### src/rtl/dense_layer.sv
// Fully-connected output stage: per-class ternary/2-bit weighted accumulation of a flattened
// feature vector followed by a sequential argmax. Optional macro DENSE_SATURATE_EN clamps the adds.
module dense_layer #(
    parameter int FLATTENED_LENGTH = 50,
    parameter int NUM_CLASSES      = 2,
    parameter int DATA_WIDTH       = 8,
    parameter int ACC_WIDTH        = 16
) (
    input  logic                                  clk,
    input  logic                                  rst_cnn,
    input  logic [2*FLATTENED_LENGTH-1:0]         weights_input,
    input  logic [$clog2(NUM_CLASSES)-1:0]        weight_writeAddr,
    input  logic                                  weights_WrEn,
    input  logic [DATA_WIDTH-1:0]                 in_data,
    input  logic                                  in_valid,
    output logic                                  in_ready,
    output logic [NUM_CLASSES*ACC_WIDTH-1:0]      scores,
    output logic [$clog2(NUM_CLASSES)-1:0]        class_out,
    output logic                                  out_valid,
    input  logic                                  out_ready,
    output logic                                  busy
);

    localparam int CLS_W = $clog2(NUM_CLASSES);
    localparam int CNT_W = (FLATTENED_LENGTH > 1) ? $clog2(FLATTENED_LENGTH) : 1;
    localparam int SUM_W = ACC_WIDTH + DATA_WIDTH + 3;

    localparam logic [CNT_W-1:0] LAST_ELEM = CNT_W'(FLATTENED_LENGTH - 1);
    localparam logic [CLS_W-1:0] LAST_CLS  = CLS_W'(NUM_CLASSES - 1);

    typedef enum logic [1:0] {
        S_IDLE   = 2'd0,
        S_ACCUM  = 2'd1,
        S_ARGMAX = 2'd2,
        S_DONE   = 2'd3
    } state_t;

    state_t                          r_state;
    state_t                          w_state_next;
    logic [2*FLATTENED_LENGTH-1:0]   r_weights [NUM_CLASSES];
    logic signed [ACC_WIDTH-1:0]     r_acc     [NUM_CLASSES];
    logic signed [ACC_WIDTH-1:0]     w_acc_next[NUM_CLASSES];
    logic [CNT_W-1:0]                r_elem_cnt;
    logic [CLS_W-1:0]                r_cidx;
    logic signed [ACC_WIDTH-1:0]     r_best;
    logic [CLS_W-1:0]                r_idx;
    logic                            r_out_valid;
    logic                            w_in_ready;
    logic                            w_busy;
    logic                            w_accept;
    logic                            w_take;

`ifdef DENSE_SATURATE_EN
    localparam logic signed [SUM_W-1:0] SAT_MAX =
        {{(SUM_W-ACC_WIDTH+1){1'b0}}, {(ACC_WIDTH-1){1'b1}}};
    localparam logic signed [SUM_W-1:0] SAT_MIN =
        {{(SUM_W-ACC_WIDTH+1){1'b1}}, {(ACC_WIDTH-1){1'b0}}};

    // Clamp a wide exact sum into the signed accumulator range.
    function automatic logic signed [ACC_WIDTH-1:0] f_sat(input logic signed [SUM_W-1:0] v);
        logic signed [ACC_WIDTH-1:0] res;
        if (v > SAT_MAX) begin
            res = SAT_MAX[ACC_WIDTH-1:0];
        end else if (v < SAT_MIN) begin
            res = SAT_MIN[ACC_WIDTH-1:0];
        end else begin
            res = v[ACC_WIDTH-1:0];
        end
        return res;
    endfunction
`endif

    // State register.
    always_ff @(posedge clk or negedge rst_cnn) begin
        if (!rst_cnn) begin
            r_state <= S_IDLE;
        end else begin
            r_state <= w_state_next;
        end
    end

    // Next-state logic and state-decoded handshake/status outputs.
    always_comb begin
        w_state_next = r_state;
        w_in_ready   = 1'b0;
        w_busy       = 1'b1;
        case (r_state)
            S_IDLE: begin
                w_in_ready = 1'b1;
                w_busy     = 1'b0;
                if (in_valid && (r_elem_cnt == LAST_ELEM)) begin
                    w_state_next = S_ARGMAX;
                end else if (in_valid) begin
                    w_state_next = S_ACCUM;
                end else begin
                    w_state_next = S_IDLE;
                end
            end
            S_ACCUM: begin
                w_in_ready = 1'b1;
                if (in_valid && (r_elem_cnt == LAST_ELEM)) begin
                    w_state_next = S_ARGMAX;
                end else begin
                    w_state_next = S_ACCUM;
                end
            end
            S_ARGMAX: begin
                if (r_cidx == LAST_CLS) begin
                    w_state_next = S_DONE;
                end else begin
                    w_state_next = S_ARGMAX;
                end
            end
            S_DONE: begin
                if (out_ready) begin
                    w_state_next = S_IDLE;
                end else begin
                    w_state_next = S_DONE;
                end
            end
            default: begin
                w_state_next = S_IDLE;
                w_busy       = 1'b0;
            end
        endcase
    end

    assign w_accept = in_valid & w_in_ready;

    // Per-class multiply-accumulate; the first element of an inference starts from zero.
    always_comb begin
        logic signed [SUM_W-1:0] v_x;
        logic signed [SUM_W-1:0] v_w;
        logic signed [SUM_W-1:0] v_base;
        logic signed [SUM_W-1:0] v_sum;
        logic [1:0]              v_wbits;
        v_x = {{(SUM_W-DATA_WIDTH){1'b0}}, in_data};
        for (int c = 0; c < NUM_CLASSES; c++) begin
            v_wbits = r_weights[c][{r_elem_cnt, 1'b0} +: 2];
            v_w     = {{(SUM_W-2){v_wbits[1]}}, v_wbits};
            if (r_state == S_IDLE) begin
                v_base = '0;
            end else begin
                v_base = {{(SUM_W-ACC_WIDTH){r_acc[c][ACC_WIDTH-1]}}, r_acc[c]};
            end
            v_sum = v_base + (v_x * v_w);
`ifdef DENSE_SATURATE_EN
            w_acc_next[c] = f_sat(v_sum);
`else
            w_acc_next[c] = v_sum[ACC_WIDTH-1:0];
`endif
        end
    end

    // Weight memory: rows are writable only while idle.
    always_ff @(posedge clk or negedge rst_cnn) begin
        if (!rst_cnn) begin
            for (int c = 0; c < NUM_CLASSES; c++) begin
                r_weights[c] <= '0;
            end
        end else if ((r_state == S_IDLE) && !weights_WrEn
                     && (int'(weight_writeAddr) < NUM_CLASSES)) begin
            r_weights[weight_writeAddr] <= weights_input;
        end
    end

    // Accumulators and element counter.
    always_ff @(posedge clk or negedge rst_cnn) begin
        if (!rst_cnn) begin
            for (int c = 0; c < NUM_CLASSES; c++) begin
                r_acc[c] <= '0;
            end
            r_elem_cnt <= '0;
        end else begin
            case (r_state)
                S_IDLE, S_ACCUM: begin
                    if (w_accept) begin
                        for (int c = 0; c < NUM_CLASSES; c++) begin
                            r_acc[c] <= w_acc_next[c];
                        end
                        r_elem_cnt <= (r_elem_cnt == LAST_ELEM) ? '0 : r_elem_cnt + 1'b1;
                    end
                end
                S_DONE: begin
                    if (out_ready) begin
                        for (int c = 0; c < NUM_CLASSES; c++) begin
                            r_acc[c] <= '0;
                        end
                    end
                end
                default: begin
                end
            endcase
        end
    end

    // Strict greater-than keeps the lowest index on ties.
    assign w_take = (r_cidx == '0) || (r_acc[r_cidx] > r_best);

    // Sequential argmax scan and result-valid flag.
    always_ff @(posedge clk or negedge rst_cnn) begin
        if (!rst_cnn) begin
            r_cidx      <= '0;
            r_best      <= '0;
            r_idx       <= '0;
            r_out_valid <= 1'b0;
        end else begin
            case (r_state)
                S_ARGMAX: begin
                    if (w_take) begin
                        r_best <= r_acc[r_cidx];
                        r_idx  <= r_cidx;
                    end
                    if (r_cidx == LAST_CLS) begin
                        r_cidx      <= '0;
                        r_out_valid <= 1'b1;
                    end else begin
                        r_cidx <= r_cidx + 1'b1;
                    end
                end
                S_DONE: begin
                    if (out_ready) begin
                        r_out_valid <= 1'b0;
                    end
                end
                default: begin
                end
            endcase
        end
    end

    // Flatten the accumulators onto the score bus.
    always_comb begin
        scores = '0;
        for (int c = 0; c < NUM_CLASSES; c++) begin
            scores[c*ACC_WIDTH +: ACC_WIDTH] = r_acc[c];
        end
    end

    assign in_ready  = w_in_ready;
    assign busy      = w_busy;
    assign out_valid = r_out_valid;
    assign class_out = r_idx;

endmodule
### config.mk
export PLATFORM = ihp-sg13g2
export DESIGN_NAME = dense_layer
export DESIGN_NICKNAME = d
export VERILOG_FILES = /design/src/rtl/dense_layer.sv
export SDC_FILE = /design/constraint.sdc
export NUM_CORES = 1
export LEC_CHECK = 0
export BUFFER_PORTS_ARGS = -buffer_cell sg13g2_buf_2
export CAP_MARGIN = 25
export CORE_MARGIN = 24
export CORE_UTILIZATION = 55
export DETAILED_ROUTE_END_ITERATION = 6
export PLACE_DENSITY = 0.85
export RECOVER_POWER = 25
export SYNTH_ARGS = -nofsm -noshare
export SYNTH_HDL_FRONTEND = slang
export SYNTH_SLANG_ARGS = --single-unit
### constraint.sdc
create_clock -name clk -period 6 [get_ports clk]
set_input_delay 1.5 -clock clk [delete_from_list [all_inputs] [get_ports clk]]
set_output_delay 1.5 -clock clk [all_outputs]
set_load 0.05 [all_outputs]
# After elaboration in Yosys (flattened, before gate mapping)

Cells that the tools add are included.

Add/subtract/negate cells: 4
Multiply operators: 2
Div/mod/pow operators: 0
Magnitude comparators: 4
Equal/unequal tests: 7
Shift operators: 2
Mux-type cells: 24
Bitwise operators: 4
Reduce and logical (&&, ||, !) cells: 13

Operator list:

| cell                                         | count |
|---|---|
| bitwise mux 200 bit                          | 1 |
| variable part select 100 x 8 -> 2 bit        | 2 |
| demux 100 bit (select 1 bit)                 | 1 |
| 2-to-1 mux 100 bit                           | 1 |
| 2-to-1 mux 16 bit                            | 5 |
| 2-to-1 mux 32 bit                            | 2 |
| one-hot mux 32 bit (2 select lines)          | 1 |
| adder 16 x 11 -> 16 bit                      | 2 |
| multiplier 9 x 2 -> 11 bit                   | 2 |
| > comparator 16 bit                          | 1 |
| one-hot mux 2 bit (4 select lines)           | 1 |
| 2-to-1 mux 1 bit                             | 7 |
| adder 6 x 1 -> 6 bit (second input constant) | 1 |
| == test 6 bit (second input constant)        | 1 |
| 2-to-1 mux 2 bit                             | 3 |
| 2-to-1 mux 6 bit                             | 1 |
| AND reduction 3 bit                          | 2 |
| == test 2 bit (second input constant)        | 2 |
| >= comparator 2 bit (second input constant)  | 2 |
| != test 2 bit (second input constant)        | 2 |
| inverter 1 -> 2 bit                          | 2 |
| AND reduction 2 bit                          | 2 |
| nonzero test 2 bit                           | 2 |
| logical AND 1 bit                            | 3 |
| other kinds (11)                             | 11 |

Flip-flop bits (word level): 259
Latch bits: 0
Memory bits (writable): 0
Memory bits (read-only): 0
Bits of input ports: 114
Output and inout bits: 36
Word-level logic and storage cells: 70
Memories kept: 0

# Depth between registers and ports, before layout

Gate-level depths: netlist of run 1.

Depth after elaboration: 7
Depth in mapped cells: 27
Mapped depth without buffers: 18

# Worst setup path before layout of run 1

No wires, ideal clock.

Kind: input -> register
From: input port in_data[0]
To: register r_acc, in the netlist scores[15]
Arrival time: 3,603 ps
Required time: 5,873 ps
Slack: 2,269 ps
Stages: 19
Path through: buf_1 > inv_1 > nor3_1 > nor4_1 > or3_1 > a221oi_1 > or4_1 > nand4_1 > a21o_1 > a221oi_1 > o21ai_1 > buf_4 > o21ai_1 > buf_2 > nor2b_2 > buf_8 > or3_1 > nand4_1 > nand3_1

Longest elaborated chain between the ends: 4

Ends and longest elaborated chain:

| element                             | RTL line | RTL |
|---|---|---|
| start, declared                     | 14       | `input logic [DATA_WIDTH-1:0] in_data,` |
| multiplier 9 x 2 -> 11 bit          | 146      | `v_sum = v_base + (v_x * v_w);` |
| adder 16 x 11 -> 16 bit             | 146      |  |
| 2-to-1 mux 32 bit                   | 177      | `if (w_accept) begin` |
| one-hot mux 32 bit (2 select lines) | 175      | `case (r_state)` |
| end signal, assigned by index       | 179      | `r_acc[c] <= w_acc_next[c];` |
| end, declared                       | 41       | `logic signed [ACC_WIDTH-1:0] r_acc [NUM_CLASSES];` |

Every way passes these cells. The select of a mux whose other input is x is not followed.
A chain may end at the register's enable or synchronous reset.

# Final worst setup path of run 1

From: register r_elem_cnt[0]
To: register r_acc, in the netlist scores[14]

Longest elaborated chain between the ends: 5

Ends and longest elaborated chain:

| element                               | RTL line | RTL |
|---|---|---|
| start, declared                       | 43       | `logic [CNT_W-1:0] r_elem_cnt;` |
| start signal, assigned                | 181      | `r_elem_cnt <= (r_elem_cnt == LAST_ELEM) ? '0 : r_elem_cnt + 1'b1;` |
| variable part select 100 x 8 -> 2 bit | 139      | `v_wbits = r_weights[c][{r_elem_cnt, 1'b0} +: 2];` |
| multiplier 9 x 2 -> 11 bit            | 146      |  |
| adder 16 x 11 -> 16 bit               | 146      |  |
| 2-to-1 mux 32 bit                     | 177      |  |
| one-hot mux 32 bit (2 select lines)   | 175      |  |

Every way passes these cells. The select of a mux whose other input is x is not followed.

==> results of run 1 <==
## placed cells by master, fill, tap and decap left out, types with 11 or more instances in the layout
cell type and n:
nand2_1 105, buf_2 145, a221oi_1 25, a21o_1 29, mux2_1 267, a21oi_1 68
and2_1 42, inv_1 57, xor2_1 15, nand4_1 19, nor4_1 11, xnor2_1 40
nor2_1 76, nand3_1 53, mux4_1 36, nor2b_1 18, or2_1 16, dfrbpq_1 259
nand2b_1 23, and4_1 11, buf_1 160, nor3_1 37, buf_16 41, o21ai_1 100
a22oi_1 37
## how the worst max path moves through the flow
stage | from | end | depth (start not counted)
after global placement | r_elem_cnt[0] | scores[14] | 21
final | r_elem_cnt[0] | scores[14] | 21
after CTS | r_elem_cnt[0] | scores[14] | 21
after floorplan | in_data[0] | scores[15] | 19
after detailed placement | in_data[0] | scores[14] | 17
after global routing | r_elem_cnt[0] | scores[14] | 21
## area by class of cell
cell class | count | share of cell area (%)
multi-input combinational | 1075 | 44.1
sequential | 259 | 40.4
timing repair buffer | 305 | 7.88
clock buffer | 50 | 6.60
inverter | 59 | 1.03
## worst max-delay path: stages (launching register included)
cell	delay, ps
dfrbpq_1	310
buf_1	230
buf_1	270
buf_1	390
mux4_1	320
mux2_1	150
a221oi_1	270
nor2_2	110
nor2_2	110
buf_1	190
nor2_1	70
a221oi_1	240
or4_1	180
nand4_1	150
a21o_1	140
a221oi_1	230
o21ai_1	260
o21ai_1	310
nor2b_2	160
and3_1	120
o21ai_1	90
nand4_1	100
## state kept, by name, indices dropped and copies added, names as in the netlist
register,cells
out_valid,1
scores,32
r_elem_cnt,6
r_state,2
r_cidx,1
r_weights,200
class_out,1
r_best,16
## kinds of logic (layout without fill, tap and decap cells)
logic type	Yosys count	in the layout	share of synthesized area (%)
compound gates	261	261	9.32
xor+xnor	55	55	2.77
buf+inv	232	414	7.94
flops	259	259	44.0
mux	303	303	21.6
simple gates	456	456	14.4
## stage by stage
| step | setup WS (ps) | hold WS (ps) | util, % | area (um2) |
|---|---|---|---|---|
| 6_report | 1480 | 314 | 61.6 | 31400 |
| 5_1_grt | 1200 | 325 | 61.6 | 31400 |
| 4_1_cts | 1550 | 312 | 61.7 | 31400 |
| 3_5_place_dp | 1580 | 305 | 57.6 | 29300 |
| 3_3_place_gp | 1730 | 284 | 57.6 | 29300 |
| 2_1_floorplan | 2270 | 290 | - | 28800 |
## layer usage
metal	up-vias	share of wire [%]	GRT usage, %
Metal4	12	5.9	0.324
Metal5	-	0.12	0
Metal3	584	44	16.0
Metal2	5999	50	25.7
Metal1	6115	-	-
## where the power goes
group | total, mW | internal (mW) | switching (mW)
sequential | 3.59 | 3.26 | 0.332
clock | 1.64 | 1.10 | 0.539
combinational | 3.61 | 1.63 | 1.98
total | 8.85 | 5.99 | 2.86
==> results_dict.tcl, run 1 <==
set metrics [dict create \
    yosys.cell_count.top_type "mux2_1" \
    hold_buffers 0 \
    ys.warnings.count 1 \
    place_hpwl_mm 47.2 \
    cts_setup_buffers 0 \
    placed_cells 1698 \
    totalWireLength_mm 61.3 \
    layout_min_cycle_time_ps 4520 \
    cts_made_buffers 42 \
    totalPowerFinal_mw 8.85 \
    fin_skew_ps 16.4 \
    end_kind "flop" \
    synth_ff_type "dfrbpq_1" \
    taps 0 \
    drt_pass1_iterations 5 \
    drt_drc_violations_left 0 \
    regArea_um2 12700 \
    rrSetupSlack_ps 1480 \
    r2r_end "scores[14]" \
    fmax_ghz 0.221 \
    setup_violations 0 \
    ys_top_cells_by_area "dfrbpq_1 44%, mux2_1 17%, mux4_1 4.8%, o21ai_1 3.1%, buf_1 2.7%" \
    synth_top_cell_by_area "dfrbpq_1" \
    num_rows 59 \
    r2r_cells 21 \
    critical_path.max_fanout 8 \
    hold_viol 0 \
    grt_start_max_net_pins 9 \
    grt_pass1_wl_mm 92.8 \
    wl_metal2_mm 30.6 \
    clockBufferDepth 3 \
    netlist_instances 1566 \
    n_antenna_cell 0 \
    syn-num-nets 1680 \
    r2r_start "r_elem_cnt[0]" \
    multi_input_comb_area_um2 13800 \
    die-area_um2 76700 \
    whs_path_depth 1 \
    drv_fanout 0 \
    required_ps 6180 \
    power_leakage_nw 1460 \
    initial_core_util_pct 56.6 \
    worst_pin_slew_ps 803 \
    synthTopCellsByCount "267 x mux2_1, 259 x dfrbpq_1, 109 x buf_1" \
    timing.setup.tns_ps 0 \
    hp-start "r_weights[73]" \
    fillCellCount 2389 \
    gr-usage-all-layers_pct 10.2 \
    die_w_um 277 \
    grt_pass1_vias 12600 \
    setup.worst_path.start_class "flop" \
    finalCritPeriodShare_pct 75.3 \
    num_vias 12700 \
    routabilityCongestion 0.544 \
    ant_nets 0 \
    ys_seq_area_share_pct 44.0 \
    holdPathEnd "r_weights[73]" \
    core_area_um2 51000 \
    clock-sinks 259 \
    nNetsFinal 1856 \
    drtIter0Drc 1130 \
    drv_cap 0 \
    postCtsResizedCells 0 \
    gr-total-overflow 0 \
    finalNonFillerCells 1748 \
    cp.arrival_ps 4700 \
    viasPerCell 7.27 \
    yosysUniqueCellTypes 41 \
    clock_latency_ps 310 \
    peakVddDrop_mv 4.64 \
    drive_gt1_share_pct 12.6 \
    die_h_um 277 \
    avgSynthCellArea_um2 18.4 \
    tritoncts "done" \
    outcome "finished clean" \
    synth.cell_area_um2 28800 \
    dr_wl_metal4_mm 3.62 \
    h-tree-depth 3 \
    metal3_length_mm 27.0 \
    wl_per_cell_um 35.1 \
    clk_pin_slew_ps 30 \
    cts-root-buf "buf_8" \
    rsz0062_at_grt "false" \
    relSlewSlack_pct 68.0 \
    ios 150 \
    final_max_slew_viol_count 0 \
    area_growth_pct 8.96 \
    min_path_type "reg2reg" \
    power_density_nw_per_um2 282 \
    critical_path_class "reg2reg" \
    synthDominantCellAreaShare_pct 44.0 \
    port_buffers 149 \
    antenna_found_initial 0 \
    synth.ff_latch_count 259 \
]
Power figures use the tool's default switching activity.
==> run 2: changes to the inputs <==
Settings changed: ABC_AREA from default to 1, PLACE_DENSITY 0.85 to 0.86.
Clock period 6 ns to 4.7 ns, I/O delays scaled along.
==> run 2 against run 1 <==
Final cell count is 24% higher. Sequential share of layout area up 1.9 points. Clock skew is 7.7 ps lower. Register-to-register slack worse by 760 ps. Total power increased by 30%.
==> results_dict.tcl, run 2 <==
set metrics [dict create \
    outcome "finished clean" \
    power_density_nw_per_um2 382 \
    min_path_type "reg2reg" \
    die-area_um2 71600 \
    initial_core_util_pct 56.1 \
    synth_ff_type "dfrbpq_1" \
    relSlewSlack_pct 85.3 \
    port_buffers 149 \
    ant_nets 0 \
    antenna_found_initial 0 \
    drt_pass1_iterations 5 \
    fmax_ghz 0.252 \
    layout_commonest_cell "nand2_1" \
    rsz0062_at_grt "false" \
    setup.worst_path.start_class "flop" \
    cp.arrival_ps 4170 \
    totalPowerFinal_mw 11.5 \
    area_growth_pct 13.1 \
    wl_metal2_mm 29.2 \
    die_h_um 268 \
    taps 0 \
    top_register "r_weights" \
    die_w_um 268 \
    drv_fanout 0 \
    cts_setup_buffers 0 \
    final_max_slew_viol_count 0 \
    peakVddDrop_mv 7.95 \
    hold_ws_ps 285 \
    setup_violations 0 \
    placed_cells 2114 \
    core_area_um2 47300 \
    n_antenna_cell 0 \
    timing.setup.tns_ps 0 \
    clk_pin_slew_ps 30 \
    yosys.cell_count.top_type "nand2_1" \
    clock_latency_ps 310 \
    wl_per_cell_um 26.9 \
    grt_pass1_vias 13200 \
    hp-start "r_weights[26]" \
    netlist_instances 1894 \
    fin_skew_ps 8.77 \
    synthDominantCellAreaShare_pct 47.8 \
    worst_pin_slew_ps 369 \
    largest_reg_flops 200 \
    required_ps 4890 \
    grt_pass1_wl_mm 90.4 \
    drive_gt1_share_pct 11.6 \
    nNetsFinal 2272 \
    cts-root-buf "buf_8" \
    critPathLaunch "r_elem_cnt[0]" \
    drv_cap 0 \
    ios 150 \
    h-tree-depth 3 \
    layout_min_cycle_time_ps 3970 \
    gr-usage-all-layers_pct 10.4 \
    critical_path.max_fanout 8 \
    yosysUniqueCellTypes 31 \
    clockBufferDepth 3 \
    most-common-layout-cells "391 x nand2_1, 298 x o21ai_1, 259 x dfrbpq_1" \
    postCtsResizedCells 0 \
    totalWireLength_mm 58.1 \
    routabilityCongestion 0.520 \
    synth.cell_area_um2 26500 \
    hold_viol 0 \
    ys.warnings.count 1 \
    crit_top_cell "nand2_2" \
    end_kind "flop" \
    place_hpwl_mm 46.3 \
    syn-num-nets 2008 \
    synthTopCellsByCount "391 x nand2_1, 298 x o21ai_1, 259 x dfrbpq_1" \
    drtIter0Drc 1024 \
    finalCritPeriodShare_pct 84.5 \
    num_rows 57 \
    synth_top_cell_by_area "dfrbpq_1" \
    critPathSlowestCell "dfrbpq_1" \
    grt_start_max_net_pins 9 \
    ys_top_cells_by_area "dfrbpq_1 48%, nand2_1 11%, o21ai_1 10%, inv_1 4.5%, a21oi_1 4.2%" \
    clock-sinks 259 \
    r2r_start "r_elem_cnt[0]" \
    synth.ff_latch_count 259 \
    avgSynthCellArea_um2 14.0 \
    viasPerCell 6.37 \
    metal3_length_mm 24.2 \
    critical_path_class "reg2reg" \
    critPathMaxStageDelay_ps 240 \
    ys_seq_area_share_pct 47.8 \
    power_leakage_nw 1270 \
    num_vias 13800 \
    cts_made_buffers 42 \
    tritoncts "done" \
    drt_drc_violations_left 0 \
    dr_wl_metal4_mm 4.64 \
    hold_buffers 0 \
    finalNonFillerCells 2164 \
    gr-total-overflow 0 \
]
## run 2: report_power, final
part	switching [mW]	internal, mW	total, mW
clock network	0.681	1.40	2.08
registers	0.462	4.52	4.99
logic	2.85	1.54	4.39
## run 2: worst paths after layout
check                                  to  slack [ps]  cells after the start
max in group asynchronous  r_weights[168]        2300                      6
min                         r_weights[26]         280                      2
min reg2reg                 r_weights[26]         280                      2
min in group asynchronous      scores[21]        1380                      2
max reg2reg                    scores[15]         730                     43
max                            scores[15]         730                     43
## run 2: cell families (layout without fill, tap and decap cells)
group,Yosys count,after routing,synth area share [%]
buf+inv,326,596,9.11
compound gates,440,440,15.2
flops,259,259,47.8
mux,2,2,0.137
simple gates,818,818,25.0
xor+xnor,49,49,2.68
## run 2: area by class of cell
type | count | area, um2
Timing Repair Buffer | 321 | 2570
Multi-Input combinational cell | 1309 | 11400
Fill cell | 2412 | 17200
Inverter | 225 | 1270
Sequential cell | 259 | 12700
Clock buffer | 50 | 2070
## run 2: metal layers
layer   up-vias  track usage [%]  share of wire [%]
Metal1     6796                -                  -
Metal2     6291             27.2                 50
Metal3      696             15.3                 42
Metal4        6            0.513                8.0
Metal5        -                0              0.067
## run 2: per-stage QoR
stage	utilization, %	area [um2]	worst slack (ps)
after CTS	63.6	30100	852
final	63.5	30000	728
after global routing	63.5	30000	417
after floorplan	-	26500	1650
after global placement	59.2	28000	1030
after detailed placement	59.2	28000	902
## run 2: worst max-delay path: cells and delay by family, from the launching register on
family / cells / cell delay [ps]
AND/OR/NAND/NOR: 35 / 2180
AO/OA/AOI/OAI: 2 / 280
buffers and inverters: 6 / 1150
flip-flops: 1 / 240
